`config.mk`:
```
export PLATFORM = ihp-sg13g2
export DESIGN_NAME = frame_dma_burst_reader
export DESIGN_NICKNAME = d
export VERILOG_FILES = /design/src/rtl/frame_dma_pkg.sv /design/src/rtl/frame_dma_credit.sv /design/src/rtl/frame_dma_burst_reader.sv
export SDC_FILE = /design/constraint.sdc
export NUM_CORES = 1
export LEC_CHECK = 0
export ABC_AREA = 1
export BUFFER_PORTS_ARGS = -buffer_cell sg13g2_buf_2
export CAP_MARGIN = 10
export CORE_ASPECT_RATIO = 1.4
export CORE_MARGIN = 20
export CORE_UTILIZATION = 45
export DETAILED_ROUTE_END_ITERATION = 8
export PLACE_DENSITY_LB_ADDON = 0.15
export SLEW_MARGIN = 30
export SYNTH_ARGS = -nofsm -noshare
export SYNTH_HDL_FRONTEND = slang
export SYNTH_SLANG_ARGS = --single-unit
```
`constraint.sdc`:
```
create_clock -name clk -period 7.5 [get_ports clk]
set_input_delay 2.25 -clock clk [delete_from_list [all_inputs] [get_ports clk]]
set_output_delay 2.25 -clock clk [all_outputs]
set_load 0.03 [all_outputs]
```
`src/rtl/frame_dma_pkg.sv`:
```
// Shared types and helpers for the frame DMA burst reader.
package frame_dma_pkg;

  localparam int DEF_DATA_WIDTH = 32;
  localparam int DEF_BURST_LEN  = 16;
  localparam int BURST_BYTES    = DEF_BURST_LEN * DEF_DATA_WIDTH / 8;
  localparam int BC_W           = $clog2(DEF_BURST_LEN) + 1;

  typedef enum logic [1:0] {
    IDLE  = 2'd0,
    CHECK = 2'd1,
    REQ   = 2'd2,
    DRAIN = 2'd3
  } state_e;

  function automatic logic [31:0] min_bc(input logic [31:0] req_left,
                                         input logic [31:0] burst_len);
    return (req_left < burst_len) ? req_left : burst_len;
  endfunction

endpackage

```
`src/rtl/frame_dma_credit.sv`:
```
// Outstanding-word counter and FIFO credit check for the frame DMA reader.
module frame_dma_credit
  import frame_dma_pkg::*;
#(
  parameter int FIFO_AW = 9,
  parameter int BC_LW   = 5
) (
  input  logic               clk,
  input  logic               reset,
  input  logic [BC_LW-1:0]   bc,
  input  logic               accept,
  input  logic               rdvalid,
  input  logic [FIFO_AW-1:0] wrusedw,
  output logic               ok,
  output logic [FIFO_AW:0]   pending
);

  localparam logic [FIFO_AW:0]   P_ONE = (FIFO_AW+1)'(1);
  localparam logic [FIFO_AW+1:0] LIMIT = (FIFO_AW+2)'((1 << FIFO_AW) - 1);

  logic [FIFO_AW:0]   pending_q;
  logic [FIFO_AW:0]   pending_d;
  logic [FIFO_AW+1:0] need;

  // One extra bit over the FIFO level so wrusedw + pending + bc cannot wrap.
  assign need    = {2'b00, wrusedw} + {1'b0, pending_q} + (FIFO_AW+2)'(bc);
  assign ok      = (need <= LIMIT);
  assign pending = pending_q;

  always_comb begin
    pending_d = pending_q;
    case ({accept, rdvalid})
      2'b11:   pending_d = pending_q + (FIFO_AW+1)'(bc) - P_ONE;
      2'b10:   pending_d = pending_q + (FIFO_AW+1)'(bc);
      // A stray beat with nothing outstanding must not underflow the count.
      2'b01:   pending_d = (pending_q == '0) ? pending_q : pending_q - P_ONE;
      default: pending_d = pending_q;
    endcase
  end

  always_ff @(posedge clk or posedge reset) begin
    if (reset) pending_q <= '0;
    else       pending_q <= pending_d;
  end

endmodule

```
`src/rtl/frame_dma_burst_reader.sv`:
```
// Avalon-MM burst read master filling a dual-clock FIFO with one frame per start.
// Optional FRAME_DMA_PERF_EN adds a saturating stall counter output perf_stall_cnt.
module frame_dma_burst_reader
  import frame_dma_pkg::*;
#(
  parameter int DATA_WIDTH = DEF_DATA_WIDTH,
  parameter int AVM_AW     = 32,
  parameter int FIFO_AW    = 9,
  parameter int BURST_LEN  = DEF_BURST_LEN,
  parameter int LEN_W      = 24,
  localparam int BC_LW     = $clog2(BURST_LEN) + 1
) (
  input  logic                  clk,
  input  logic                  reset,
  input  logic                  start,
  input  logic [AVM_AW-1:0]     frame_base,
  input  logic [LEN_W-1:0]      frame_words,
  output logic                  busy,
  output logic                  done,
  output logic                  overflow,
  output logic [AVM_AW-1:0]     avm_address,
  output logic                  avm_read,
  output logic [BC_LW-1:0]      avm_burstcount,
  input  logic                  avm_waitrequest,
  input  logic [DATA_WIDTH-1:0] avm_readdata,
  input  logic                  avm_readdatavalid,
  output logic [DATA_WIDTH-1:0] fifo_data,
  output logic                  fifo_wrreq,
  input  logic [FIFO_AW-1:0]    fifo_wrusedw,
  input  logic                  fifo_wrfull,
`ifdef FRAME_DMA_PERF_EN
  output logic [31:0]           perf_stall_cnt,
`endif
  output state_e                dbg_state
);

  localparam logic [FIFO_AW:0]  PEND_ONE   = (FIFO_AW+1)'(1);
  localparam logic [AVM_AW-1:0] WORD_BYTES = AVM_AW'(DATA_WIDTH / 8);

  state_e              state_q;
  logic [AVM_AW-1:0]   addr_q;
  logic [LEN_W-1:0]    req_left_q;
  logic [BC_LW-1:0]    bc_q;
  logic                busy_q;
  logic                done_q;
  logic                ovf_q;
  logic                read_q;

  logic [BC_LW-1:0]    bc_d;
  logic [BC_LW-1:0]    credit_bc;
  logic                accept;
  logic                credit_ok;
  logic [FIFO_AW:0]    pending;
  logic                drained;

  assign bc_d      = BC_LW'(min_bc(32'(req_left_q), 32'(BURST_LEN)));
  assign credit_bc = (state_q == REQ) ? bc_q : bc_d;
  assign accept    = read_q && !avm_waitrequest;
  // Lets done follow the final beat by one cycle instead of two.
  assign drained   = (pending == '0) || ((pending == PEND_ONE) && avm_readdatavalid);

  frame_dma_credit #(
    .FIFO_AW (FIFO_AW),
    .BC_LW   (BC_LW)
  ) u_credit (
    .clk     (clk),
    .reset   (reset),
    .bc      (credit_bc),
    .accept  (accept),
    .rdvalid (avm_readdatavalid),
    .wrusedw (fifo_wrusedw),
    .ok      (credit_ok),
    .pending (pending)
  );

  always_ff @(posedge clk or posedge reset) begin
    if (reset) begin
      state_q    <= IDLE;
      addr_q     <= '0;
      req_left_q <= '0;
      bc_q       <= '0;
      busy_q     <= 1'b0;
      done_q     <= 1'b0;
      ovf_q      <= 1'b0;
      read_q     <= 1'b0;
    end else begin
      done_q <= 1'b0;
      if (fifo_wrfull && avm_readdatavalid) ovf_q <= 1'b1;
      case (state_q)
        IDLE: begin
          if (start) begin
            addr_q     <= frame_base;
            req_left_q <= frame_words;
            busy_q     <= 1'b1;
            state_q    <= CHECK;
          end
        end
        CHECK: begin
          if (req_left_q == '0) begin
            state_q <= DRAIN;
          end else if (credit_ok) begin
            bc_q    <= bc_d;
            read_q  <= 1'b1;
            state_q <= REQ;
          end
        end
        REQ: begin
          if (!avm_waitrequest) begin
            read_q     <= 1'b0;
            addr_q     <= addr_q + AVM_AW'(bc_q) * WORD_BYTES;
            req_left_q <= req_left_q - LEN_W'(bc_q);
            state_q    <= CHECK;
          end
        end
        DRAIN: begin
          if (drained) begin
            done_q  <= 1'b1;
            busy_q  <= 1'b0;
            state_q <= IDLE;
          end
        end
        default: state_q <= IDLE;
      endcase
    end
  end

`ifdef FRAME_DMA_PERF_EN
  logic [31:0] perf_q;
  logic        stall;

  assign stall = ((state_q == CHECK) && (req_left_q != '0) && !credit_ok) ||
                 ((state_q == REQ) && avm_waitrequest);

  always_ff @(posedge clk or posedge reset) begin
    if (reset)                                perf_q <= '0;
    else if ((state_q == IDLE) && start)      perf_q <= '0;
    else if (stall && (perf_q != 32'hFFFF_FFFF)) perf_q <= perf_q + 32'd1;
  end

  assign perf_stall_cnt = perf_q;
`endif

  assign busy           = busy_q;
  assign done           = done_q;
  assign overflow       = ovf_q;
  assign avm_address    = addr_q;
  assign avm_read       = read_q;
  assign avm_burstcount = bc_q;
  assign fifo_data      = avm_readdata;
  assign fifo_wrreq     = avm_readdatavalid;
  assign dbg_state      = state_q;

endmodule

```
==> results of run 1 <==
metrics by stage:
| stage | util, % | power [mW] | std cells | area [µm²] | hold slack [ns] |
|---|---|---|---|---|---|
| floorplan | - | 1.68 | 821 | 10300 | 0.279 |
| global placement | 50.1 | 1.89 | 917 | 11100 | 0.273 |
| detailed placement | 50.1 | 1.93 | 917 | 11100 | 0.289 |
| CTS | 53.5 | 2.40 | 937 | 11800 | 0.297 |
| global route | 53.5 | 2.55 | 937 | 11800 | 0.306 |
| finish | 53.5 | 2.39 | 937 | 11800 | 0.295 |
power breakdown:
group / switching (mW) / internal, mW
clock: 0.139 / 0.320
sequential: 0.126 / 0.817
combinational: 0.624 / 0.366
worst paths after layout:
check,depth (start not counted),to,startpoint
worst max-delay path,2,fifo_wrreq,avm_readdatavalid
worst min-delay path,1,overflow$_DFFE_PP0P_,overflow$_DFFE_PP0P_
worst max register to register,19,avm_address[30]$_DFFE_PP0P_,avm_burstcount[0]$_DFFE_PP0P_
worst min register to register,1,overflow$_DFFE_PP0P_,overflow$_DFFE_PP0P_
max in group asynchronous,5,req_left_q[21]$_DFFE_PP0P_,reset
min in group asynchronous,2,avm_address[0]$_DFFE_PP0P_,reset
flip-flops by register name, indices dropped and copies added, names as in the netlist:
register          count
avm_read              1
overflow              1
done                  1
u_credit.pending     10
busy                  1
dbg_state             2
avm_burstcount        5
avm_address          32
req_left_q           24
placed cells by master, fill, tap and decap left out:
cell and n:
nor2_2 4, a22oi_1 16, nor3_2 5, nor2b_2 1, a21o_1 23, mux2_1 2
and3_1 1, inv_2 1, xnor2_1 35, and2_1 4, dfrbpq_1 77, nor2_1 64
xor2_1 8, nand3b_1 3, a221oi_1 7, nand2b_1 22, nand4_1 7, nor2b_1 9
or2_2 1, o21ai_1 107, buf_1 51, nand2_1 118, nand3_1 41, inv_1 111
nand2_2 6, buf_8 1, nor4_1 6, nor3_1 10, buf_16 16, buf_2 114
a21oi_1 66
logic make-up after synthesis:
kind of cell	share of synthesized area, %
multiplexers	0.353
XOR/XNOR	6.07
flip-flops	36.7
AO/OA/AOI/OAI	20.8
buffers and inverters	11.7
AND/OR/NAND/NOR	24.4
routing by layer:
metal	up-vias	GRT usage (%)	part of all wire [%]
Metal4	0	0.185	4.6
Metal5	-	0	0
Metal3	194	12.4	41
Metal1	2958	-	-
Metal2	2599	22.8	54
layout make-up:
class | instances | area (µm²) | share of cell area (%)
multi-input cells | 566 | 5310 | 44.8
inverters | 109 | 595 | 5.03
clock inverters | 3 | 16.3 | 0.138
clock buffers | 17 | 749 | 6.33
repair buffers | 165 | 1400 | 11.9
flip-flops and latches | 77 | 3770 | 31.9
==> impl_metrics.toml, run 1 <==
[route]
viasPerCell = 6.14
via_count = 5751
wirelength_metal2_mm = 12.4
drt_pass1_iterations = 4
drtIter0Drc = 294
metal4WireLength_mm = 1.06
ant_nets = 0
routedWlPerCell_um = 24.5
dr_wl_metal3_mm = 9.52
drcViolationCount = 0
wirelength_mm = 22.9

[floorplanning]
die_h_um = 219
rows = 46
start_util_pct = 46.5
die_area_um2 = 36700
die_w_um = 168
core-area_um2 = 22100
taps = 0
ios = 179

[clock_network]
ctsHoldBuffers = 0
clk_pin_slew_worst_paths_ns = 0.03
clk_latency_ns = 0.29
post_cts_resized = 0
htree_num_levels = 4
cts_sinks = 77
clk_path_buf_depth = 2
root_buffer = "buf_8"
numCtsBuffers = 17
post-cts-setup-buffer-count = 0
cts_tree = "built"

[sta]
period_share_pct = 62.8
rsz0062_at_grt = "no"
drv_slew = 0
worstMarginPinSlew_ns = 0.430
skew_ns = 0.00748
fin_ws_ns = 2.79
timing.fmax_ghz = 0.212
finalHoldViolCount = 0
setup_viol = 0
maxSlewHeadroom_pct = 82.8
drv_fanout = 1
layout_min_cycle_time_ns = 4.71
setup_tns_ns = 0

[critical_path]
crit_fanout = 5
worstPathRequired_ns = 5.25
worstPathCellList = "buf_2 > buf_2"
ff2ff_setup_slack_ns = 4.35
worst_path_most_repeated_cell = "buf_2"
path_delay_family = "buffers and inverters"
worstPathArrival_ns = 2.46
cp-end-kind = "output pin"
crit_buf_inv = 2
max_stage_delay_ns = 0.13
cp_slowest_cell = "buf_2"
path_class = "in -> out"
worstSetupStartpointType = "input port"

[yosys]
synth_cell_types = 31
synthTopCellsByArea = "dfrbpq_1 (37%), o21ai_1 (9.4%), nand2_1 (8.3%)"
synth_top_area_share_pct = 36.7
postSynthCellCount = 821
yosys.cell_count.top_type = "nand2_1"
avgSynthCellArea_um2 = 12.5
synth_area_um2 = 10300
seq_area_frac_synth_pct = 36.7
synth_nets = 924
yosysWarnings = 1
synth_common_cells = "nand2_1 (118), inv_1 (108), o21ai_1 (107), dfrbpq_1 (77), a21oi_1 (66)"
synth_ff_type = "dfrbpq_1"
ys_seq_elements = 77
synth.largest_area_cell = "dfrbpq_1"

[final_layout]
nFillCells = 1310
insertedDiodeCount = 0
area_growth_pct = 15.2
nNetsFinal = 1039
drive_gt1_share_pct = 15.9

[place]
io_buffers = 114
dp_hpwl_mm = 18.9
gp_congestion = 0.553
place_ws_ns = 2.79

[global_routing]
grt_pass1_vias = 5537
grt_max_degree = 17
grt_usage_pct = 8.53
grt_antenna_before_repair = 0
grt_pass1_wl_mm = 36.1
overflow = 0

[outcome]
status = "finished, violations left"
violations = "fanout limit"

[job]
cap_violations = 0

[pwr]
power_leakage_nw = 703
ir_worst_vdd_mv = 3.32
p_per_area_nw_per_um2 = 202

[hold_path]
worstHoldPathType = "reg -> reg"
Power figures use the tool's default switching activity.
==> run 2, diff against run 1 <==
==> constraint.sdc (replaced) <==
create_clock -name clk -period 4.84 [get_ports clk]
set_input_delay 1.452 -clock clk [delete_from_list [all_inputs] [get_ports clk]]
set_output_delay 1.452 -clock clk [all_outputs]
set_load 0.03 [all_outputs]
==> run 2 against run 1 <==
The run still ends with fanout limit unresolved. Highest routed layer unchanged. First-iteration DRC count shrank 7.1%. Register-to-register slack lost 2.6 ns. Sequential power grew 55%. Cell count grew 0.11%. Worst hold slack lost 0.0060 ns. Wire length shrank 1.0%. Clock power grew 55%. Largest power group unchanged. Final area is essentially flat. Via count shrank 1.5%.
==> impl_metrics.toml, run 2 (same netlist as run 1, synthesis figures left out) <==
[outcome]
status = "finished, violations left"
violations = "fanout limit"

[clock_network]
root_buffer = "buf_8"
clk_pin_slew_worst_paths_ns = 0.03
htree_num_levels = 4
clk_path_buf_depth = 2
clk_latency_ns = 0.29
numCtsBuffers = 17
post-cts-setup-buffer-count = 0
post_cts_resized = 0
ctsHoldBuffers = 0
cts_sinks = 77
cts_tree = "built"

[sta]
drv_fanout = 1
setup_tns_ns = 0
timing.fmax_ghz = 0.322
setup_viol = 0
period_share_pct = 64.1
finalHoldViolCount = 0
holdWs_ns = 0.289
layout_min_cycle_time_ns = 3.10
rsz0062_at_grt = "no"
drv_slew = 0
maxSlewHeadroom_pct = 83.6
skew_ns = 0.00457
worstMarginPinSlew_ns = 0.411

[final_layout]
area_growth_pct = 15.3
final_util_pct = 53.6
final_cells = 938
nFillCells = 1346
drive_gt1_share_pct = 15.9
mostFrequentLayoutCells = "nand2_1 (118), buf_2 (114), inv_1 (111), o21ai_1 (107), dfrbpq_1 (77)"
multi_input_area_um2 = 5310
insertedDiodeCount = 0
layout.cells.most_common = "nand2_1"
nNetsFinal = 1040
largest_reg_flops = 32
seq_area_um2 = 3770
final_area_um2 = 11800

[place]
dp_cells = 918
io_buffers = 114
gp_congestion = 0.553
placed_cell_area_um2 = 11100
dp_hpwl_mm = 18.8

[route]
via_count = 5667
ant_nets = 0
wirelength_mm = 22.7
drt_pass1_iterations = 4
drcViolationCount = 0
routedWlPerCell_um = 24.2
drtIter0Drc = 273
viasPerCell = 6.04

[pwr]
power_leakage_nw = 695
ir_worst_vdd_mv = 7.53
p_per_area_nw_per_um2 = 313

[global_routing]
grt_pass1_vias = 5589
overflow = 0
grt_pass1_wl_mm = 35.6
grt_max_degree = 17
grt_usage_pct = 8.36
grt_antenna_before_repair = 0

[floorplanning]
core-area_um2 = 22100
die_h_um = 219
start_util_pct = 46.5
rows = 46
taps = 0
die_area_um2 = 36700
ios = 179
die_w_um = 168

[critical_path]
crit_buf_inv = 2
cp_slowest_cell = "buf_2"
worstSetupStartpointType = "input port"
max_stage_delay_ns = 0.12
path_class = "in -> out"
worst_path_most_repeated_cell = "buf_2"
cp-end-kind = "output pin"
worstPathCellList = "buf_2 > buf_2"
crit_fanout = 5
path_delay_family = "buffers and inverters"
worstPathRequired_ns = 3.39
worstPathArrival_ns = 1.65

[hold_path]
worstHoldPathType = "reg -> reg"

[job]
cap_violations = 0
-- run 2: cell types whose count changed in the layout (fill, tap and decap cells not counted), sizes merged --
cell | before | now
buf | 182 | 183
-- run 2: metal layers --
| metal | part of all wire [%] | global-route usage (%) | wire length, µm | up-vias |
|---|---|---|---|---|
| Metal2 | 55 | 22.2 | 12500 | 2525 |
| Metal4 | 4.0 | 0.383 | 903 | 0 |
| Metal1 | - | - | - | 2966 |
| Metal5 | 0 | 0 | 0 | - |
| Metal3 | 41 | 12.1 | 9320 | 176 |
-- run 2: final timing paths --
check	from	endpoint	slack [ns]	depth (start not counted)
max	avm_readdatavalid	fifo_wrreq	1.74	2
min	overflow$_DFFE_PP0P_	overflow$_DFFE_PP0P_	0.29	1
max reg2reg	avm_burstcount[0]$_DFFE_PP0P_	avm_address[28]$_DFFE_PP0P_	1.78	18
min reg2reg	overflow$_DFFE_PP0P_	overflow$_DFFE_PP0P_	0.29	1
max in group asynchronous	reset	req_left_q[6]$_DFFE_PP0P_	2.48	6
min in group asynchronous	reset	avm_address[0]$_DFFE_PP0P_	1.48	2
-- run 2: power breakdown --
group	switching (mW)	internal [mW]
registers	0.196	1.27
logic	0.964	0.567
clock network	0.214	0.496
total	1.37	2.33
-- run 2: layout make-up --
class	count	area share [%]
multi-input cells	566	44.8
flip-flops and latches	77	31.8
repair buffers	166	11.9
clock buffers	17	6.32
inverters	109	5.02
clock inverters	3	0.138
-- run 2: metrics by stage --
step           total power [mW]  setup WS, ns
6_report                   3.70          1.74
2_1_floorplan              2.61          1.81
3_5_place_dp               2.99          1.73
3_3_place_gp               2.94          1.74
4_1_cts                    3.71          1.73
5_1_grt                    3.95          1.35
==> run 3, diff against run 2 <==
--- a/config.mk
+++ b/config.mk
@@ -5,7 +5,7 @@
 export SDC_FILE = /design/constraint.sdc
 export NUM_CORES = 1
 export LEC_CHECK = 0
-export ABC_AREA = 1
+export ABC_AREA = 0
 export BUFFER_PORTS_ARGS = -buffer_cell sg13g2_buf_2
 export CAP_MARGIN = 10
 export CORE_ASPECT_RATIO = 1.4
==> constraint.sdc (replaced) <==
create_clock -name clk -period 2.9 [get_ports clk]
set_input_delay 0.87 -clock clk [delete_from_list [all_inputs] [get_ports clk]]
set_output_delay 0.87 -clock clk [all_outputs]
set_load 0.03 [all_outputs]
==> run 3 against run 2 <==
The flow still finishes with violations (fanout limit). Sequential power up 61%. Register-to-register slack worse by 1.4 ns. Total power up 43%. Combinational power up 15%. Critical endpoint is now u_credit.pending[9]$_DFFE_PP0P_. Largest cell class unchanged.
==> impl_metrics.toml, run 3 <==
[outcome]
status = "finished, violations left"
violations = "fanout limit"

[clock_network]
cts_tree = "built"
clk_path_buf_depth = 2
htree_num_levels = 4
clk_pin_slew_worst_paths_ns = 0.03
cts_sinks = 77
numCtsBuffers = 17
clk_latency_ns = 0.29
post-cts-setup-buffer-count = 0
ctsHoldBuffers = 0
root_buffer = "buf_8"
post_cts_resized = 0

[critical_path]
cp-end-kind = "register"
cp_slowest_cell = "or4_1"
crit_fanout = 8
crit_buf_inv = 1
worstSetupStartpointType = "register"
worstPathCellList = "or4_1 > nor4_2 > buf_1 > a21oi_2 > nor4_2 > or4_1 > and4_1 > a221oi_1 > nor2_2 > mux2_1 > a22oi_1"
path_delay_family = "simple AND/OR/NAND/NOR gates"
path_class = "reg -> reg"
worstPathRequired_ns = 3.06
max_stage_delay_ns = 0.31
worstPathArrival_ns = 2.72

[place]
dp_hpwl_mm = 22.2
io_buffers = 114
gp_congestion = 0.535

[route]
drt_pass1_iterations = 4
wirelength_metal2_mm = 15.0
via_count = 6665
dr_wl_metal3_mm = 11.3
top_layer = "Metal4"
routedWlPerCell_um = 28.6
viasPerCell = 6.88
drcViolationCount = 0
drtIter0Drc = 393
ant_nets = 0
metal4WireLength_mm = 1.28
wirelength_mm = 27.7

[yosys]
ys_seq_elements = 77
seq_area_frac_synth_pct = 33.3
yosys.cell_count.top_type = "o21ai_1"
synth_top_area_share_pct = 33.3
postSynthCellCount = 869
synth_common_cells = "o21ai_1 (116), buf_1 (91), dfrbpq_1 (77), nor2_1 (70)"
synth_nets = 972
avgSynthCellArea_um2 = 13.0
synth_ff_type = "dfrbpq_1"
synthTopCellsByArea = "dfrbpq_1 (33%), o21ai_1 (9.3%), buf_1 (5.8%)"
synth_area_um2 = 11300
synth_cell_types = 35
yosysWarnings = 1
synth.largest_area_cell = "dfrbpq_1"

[floorplanning]
die_w_um = 174
rows = 48
ios = 179
start_util_pct = 46.6
core-area_um2 = 24300
die_h_um = 228
die_area_um2 = 39600
taps = 0

[final_layout]
largest_reg_flops = 32
final_util_pct = 52.3
drive_gt1_share_pct = 15.6
mostFrequentLayoutCells = "o21ai_1 (116), buf_2 (115), buf_1 (80), dfrbpq_1 (77), nor2_1 (70)"
nFillCells = 1443
layout.cells.most_common = "o21ai_1"
area_growth_pct = 12.2
insertedDiodeCount = 0
nNetsFinal = 1071

[sta]
rsz0062_at_grt = "no"
drv_fanout = 1
layout_min_cycle_time_ns = 2.55
skew_ns = 0.00535
timing.fmax_ghz = 0.392
maxSlewHeadroom_pct = 81.6
period_share_pct = 88.0
drv_slew = 0
worstMarginPinSlew_ns = 0.460
setup_viol = 0
setup_tns_ns = 0
finalHoldViolCount = 0

[pwr]
intPower_mw = 3.50
clkPwrFrac_pct = 22.5
switching_share_pct = 33.8
p_sw_mw = 1.79
power_leakage_nw = 788
ir_worst_vdd_mv = 5.68
pwr-share-comb_pct = 33.2
power_mw = 5.29
p_per_area_nw_per_um2 = 416
pwr-share-seq_pct = 44.4

[global_routing]
grt_antenna_before_repair = 0
grt_pass1_vias = 6366
grt_pass1_wl_mm = 42.4
overflow = 0
grt_max_degree = 17
grt_usage_pct = 9.21

[hold_path]
worstHoldPathType = "reg -> reg"

[job]
cap_violations = 0
[run 3: changes by cell type after synthesis, sizes merged, moves of 17 or more]
cell,previous run,this run
buf,69,115
a22oi,16,40
inv,109,49
xnor2,35,18
nor3,15,35
nand2,124,62
[run 3: logic make-up (layout without fill, tap and decap cells)]
kind of cell / Yosys count / after routing / synth area share, %
AO/OA/AOI/OAI: 257 / 257 / 22.8
XOR/XNOR: 25 / 25 / 3.20
buffers and inverters: 164 / 264 / 11.2
flip-flops: 77 / 77 / 33.3
multiplexers: 13 / 13 / 2.08
AND/OR/NAND/NOR: 333 / 333 / 27.4
[run 3: worst paths after layout]
path,startpoint,endpoint,slack (ns),cells past startpoint
max,req_left_q[8]$_DFFE_PP0P_,u_credit.pending[9]$_DFFE_PP0P_,0.35,11
min,overflow$_DFFE_PP0P_,overflow$_DFFE_PP0P_,0.28,1
max reg2reg,req_left_q[8]$_DFFE_PP0P_,u_credit.pending[9]$_DFFE_PP0P_,0.35,11
min reg2reg,overflow$_DFFE_PP0P_,overflow$_DFFE_PP0P_,0.28,1
max in group asynchronous,reset,avm_address[8]$_DFFE_PP0P_,1.42,4
min in group asynchronous,reset,req_left_q[14]$_DFFE_PP0P_,0.97,2
[run 3: metrics by stage]
| step | setup WS, ns | cell area (µm²) | std cells | hold slack [ns] |
|---|---|---|---|---|
| after floorplan | 0.484 | 11300 | 869 | 0.266 |
| after global placement | 0.523 | 11900 | 949 | 0.273 |
| after detailed placement | 0.412 | 11900 | 949 | 0.278 |
| after CTS | 0.404 | 12700 | 969 | 0.287 |
| after global routing | 0.165 | 12700 | 969 | 0.302 |
| final | 0.348 | 12700 | 969 | 0.282 |
[run 3: area by class of cell]
cell class                 count  area (µm²)  area share (%)
clock buffer                  17         749            5.90
inverter                      49         267            2.10
clock inverter                 3        16.3           0.128
multi-input combinational    628        6280            49.4
sequential                    77        3770            29.7
timing repair buffer         195        1620            12.8
[run 3: power by group through the flow]
stage	logic, mW	registers (mW)	clock network (mW)
global route	1.94	2.39	1.25
finish	1.76	2.35	1.19
CTS	1.75	2.34	1.21
detailed placement	1.74	2.36	0
global placement	1.70	2.34	0
floorplan	1.14	2.45	0
[run 3: worst reg2reg max path, delay by kind of cell, from the launching register on]
kind            cells  stage delay [ns]
simple gates        6             1.43
compound gates      3             0.37
buf+inv             1             0.22
flops               1             0.21
mux                 1             0.19
[run 3: layer usage]
layer / vias to the layer above / track usage [%]
Metal1: 3283 / -
Metal2: 3128 / 24.7
Metal3: 254 / 13.2
Metal4: 0 / 0.447
Metal5: - / 0
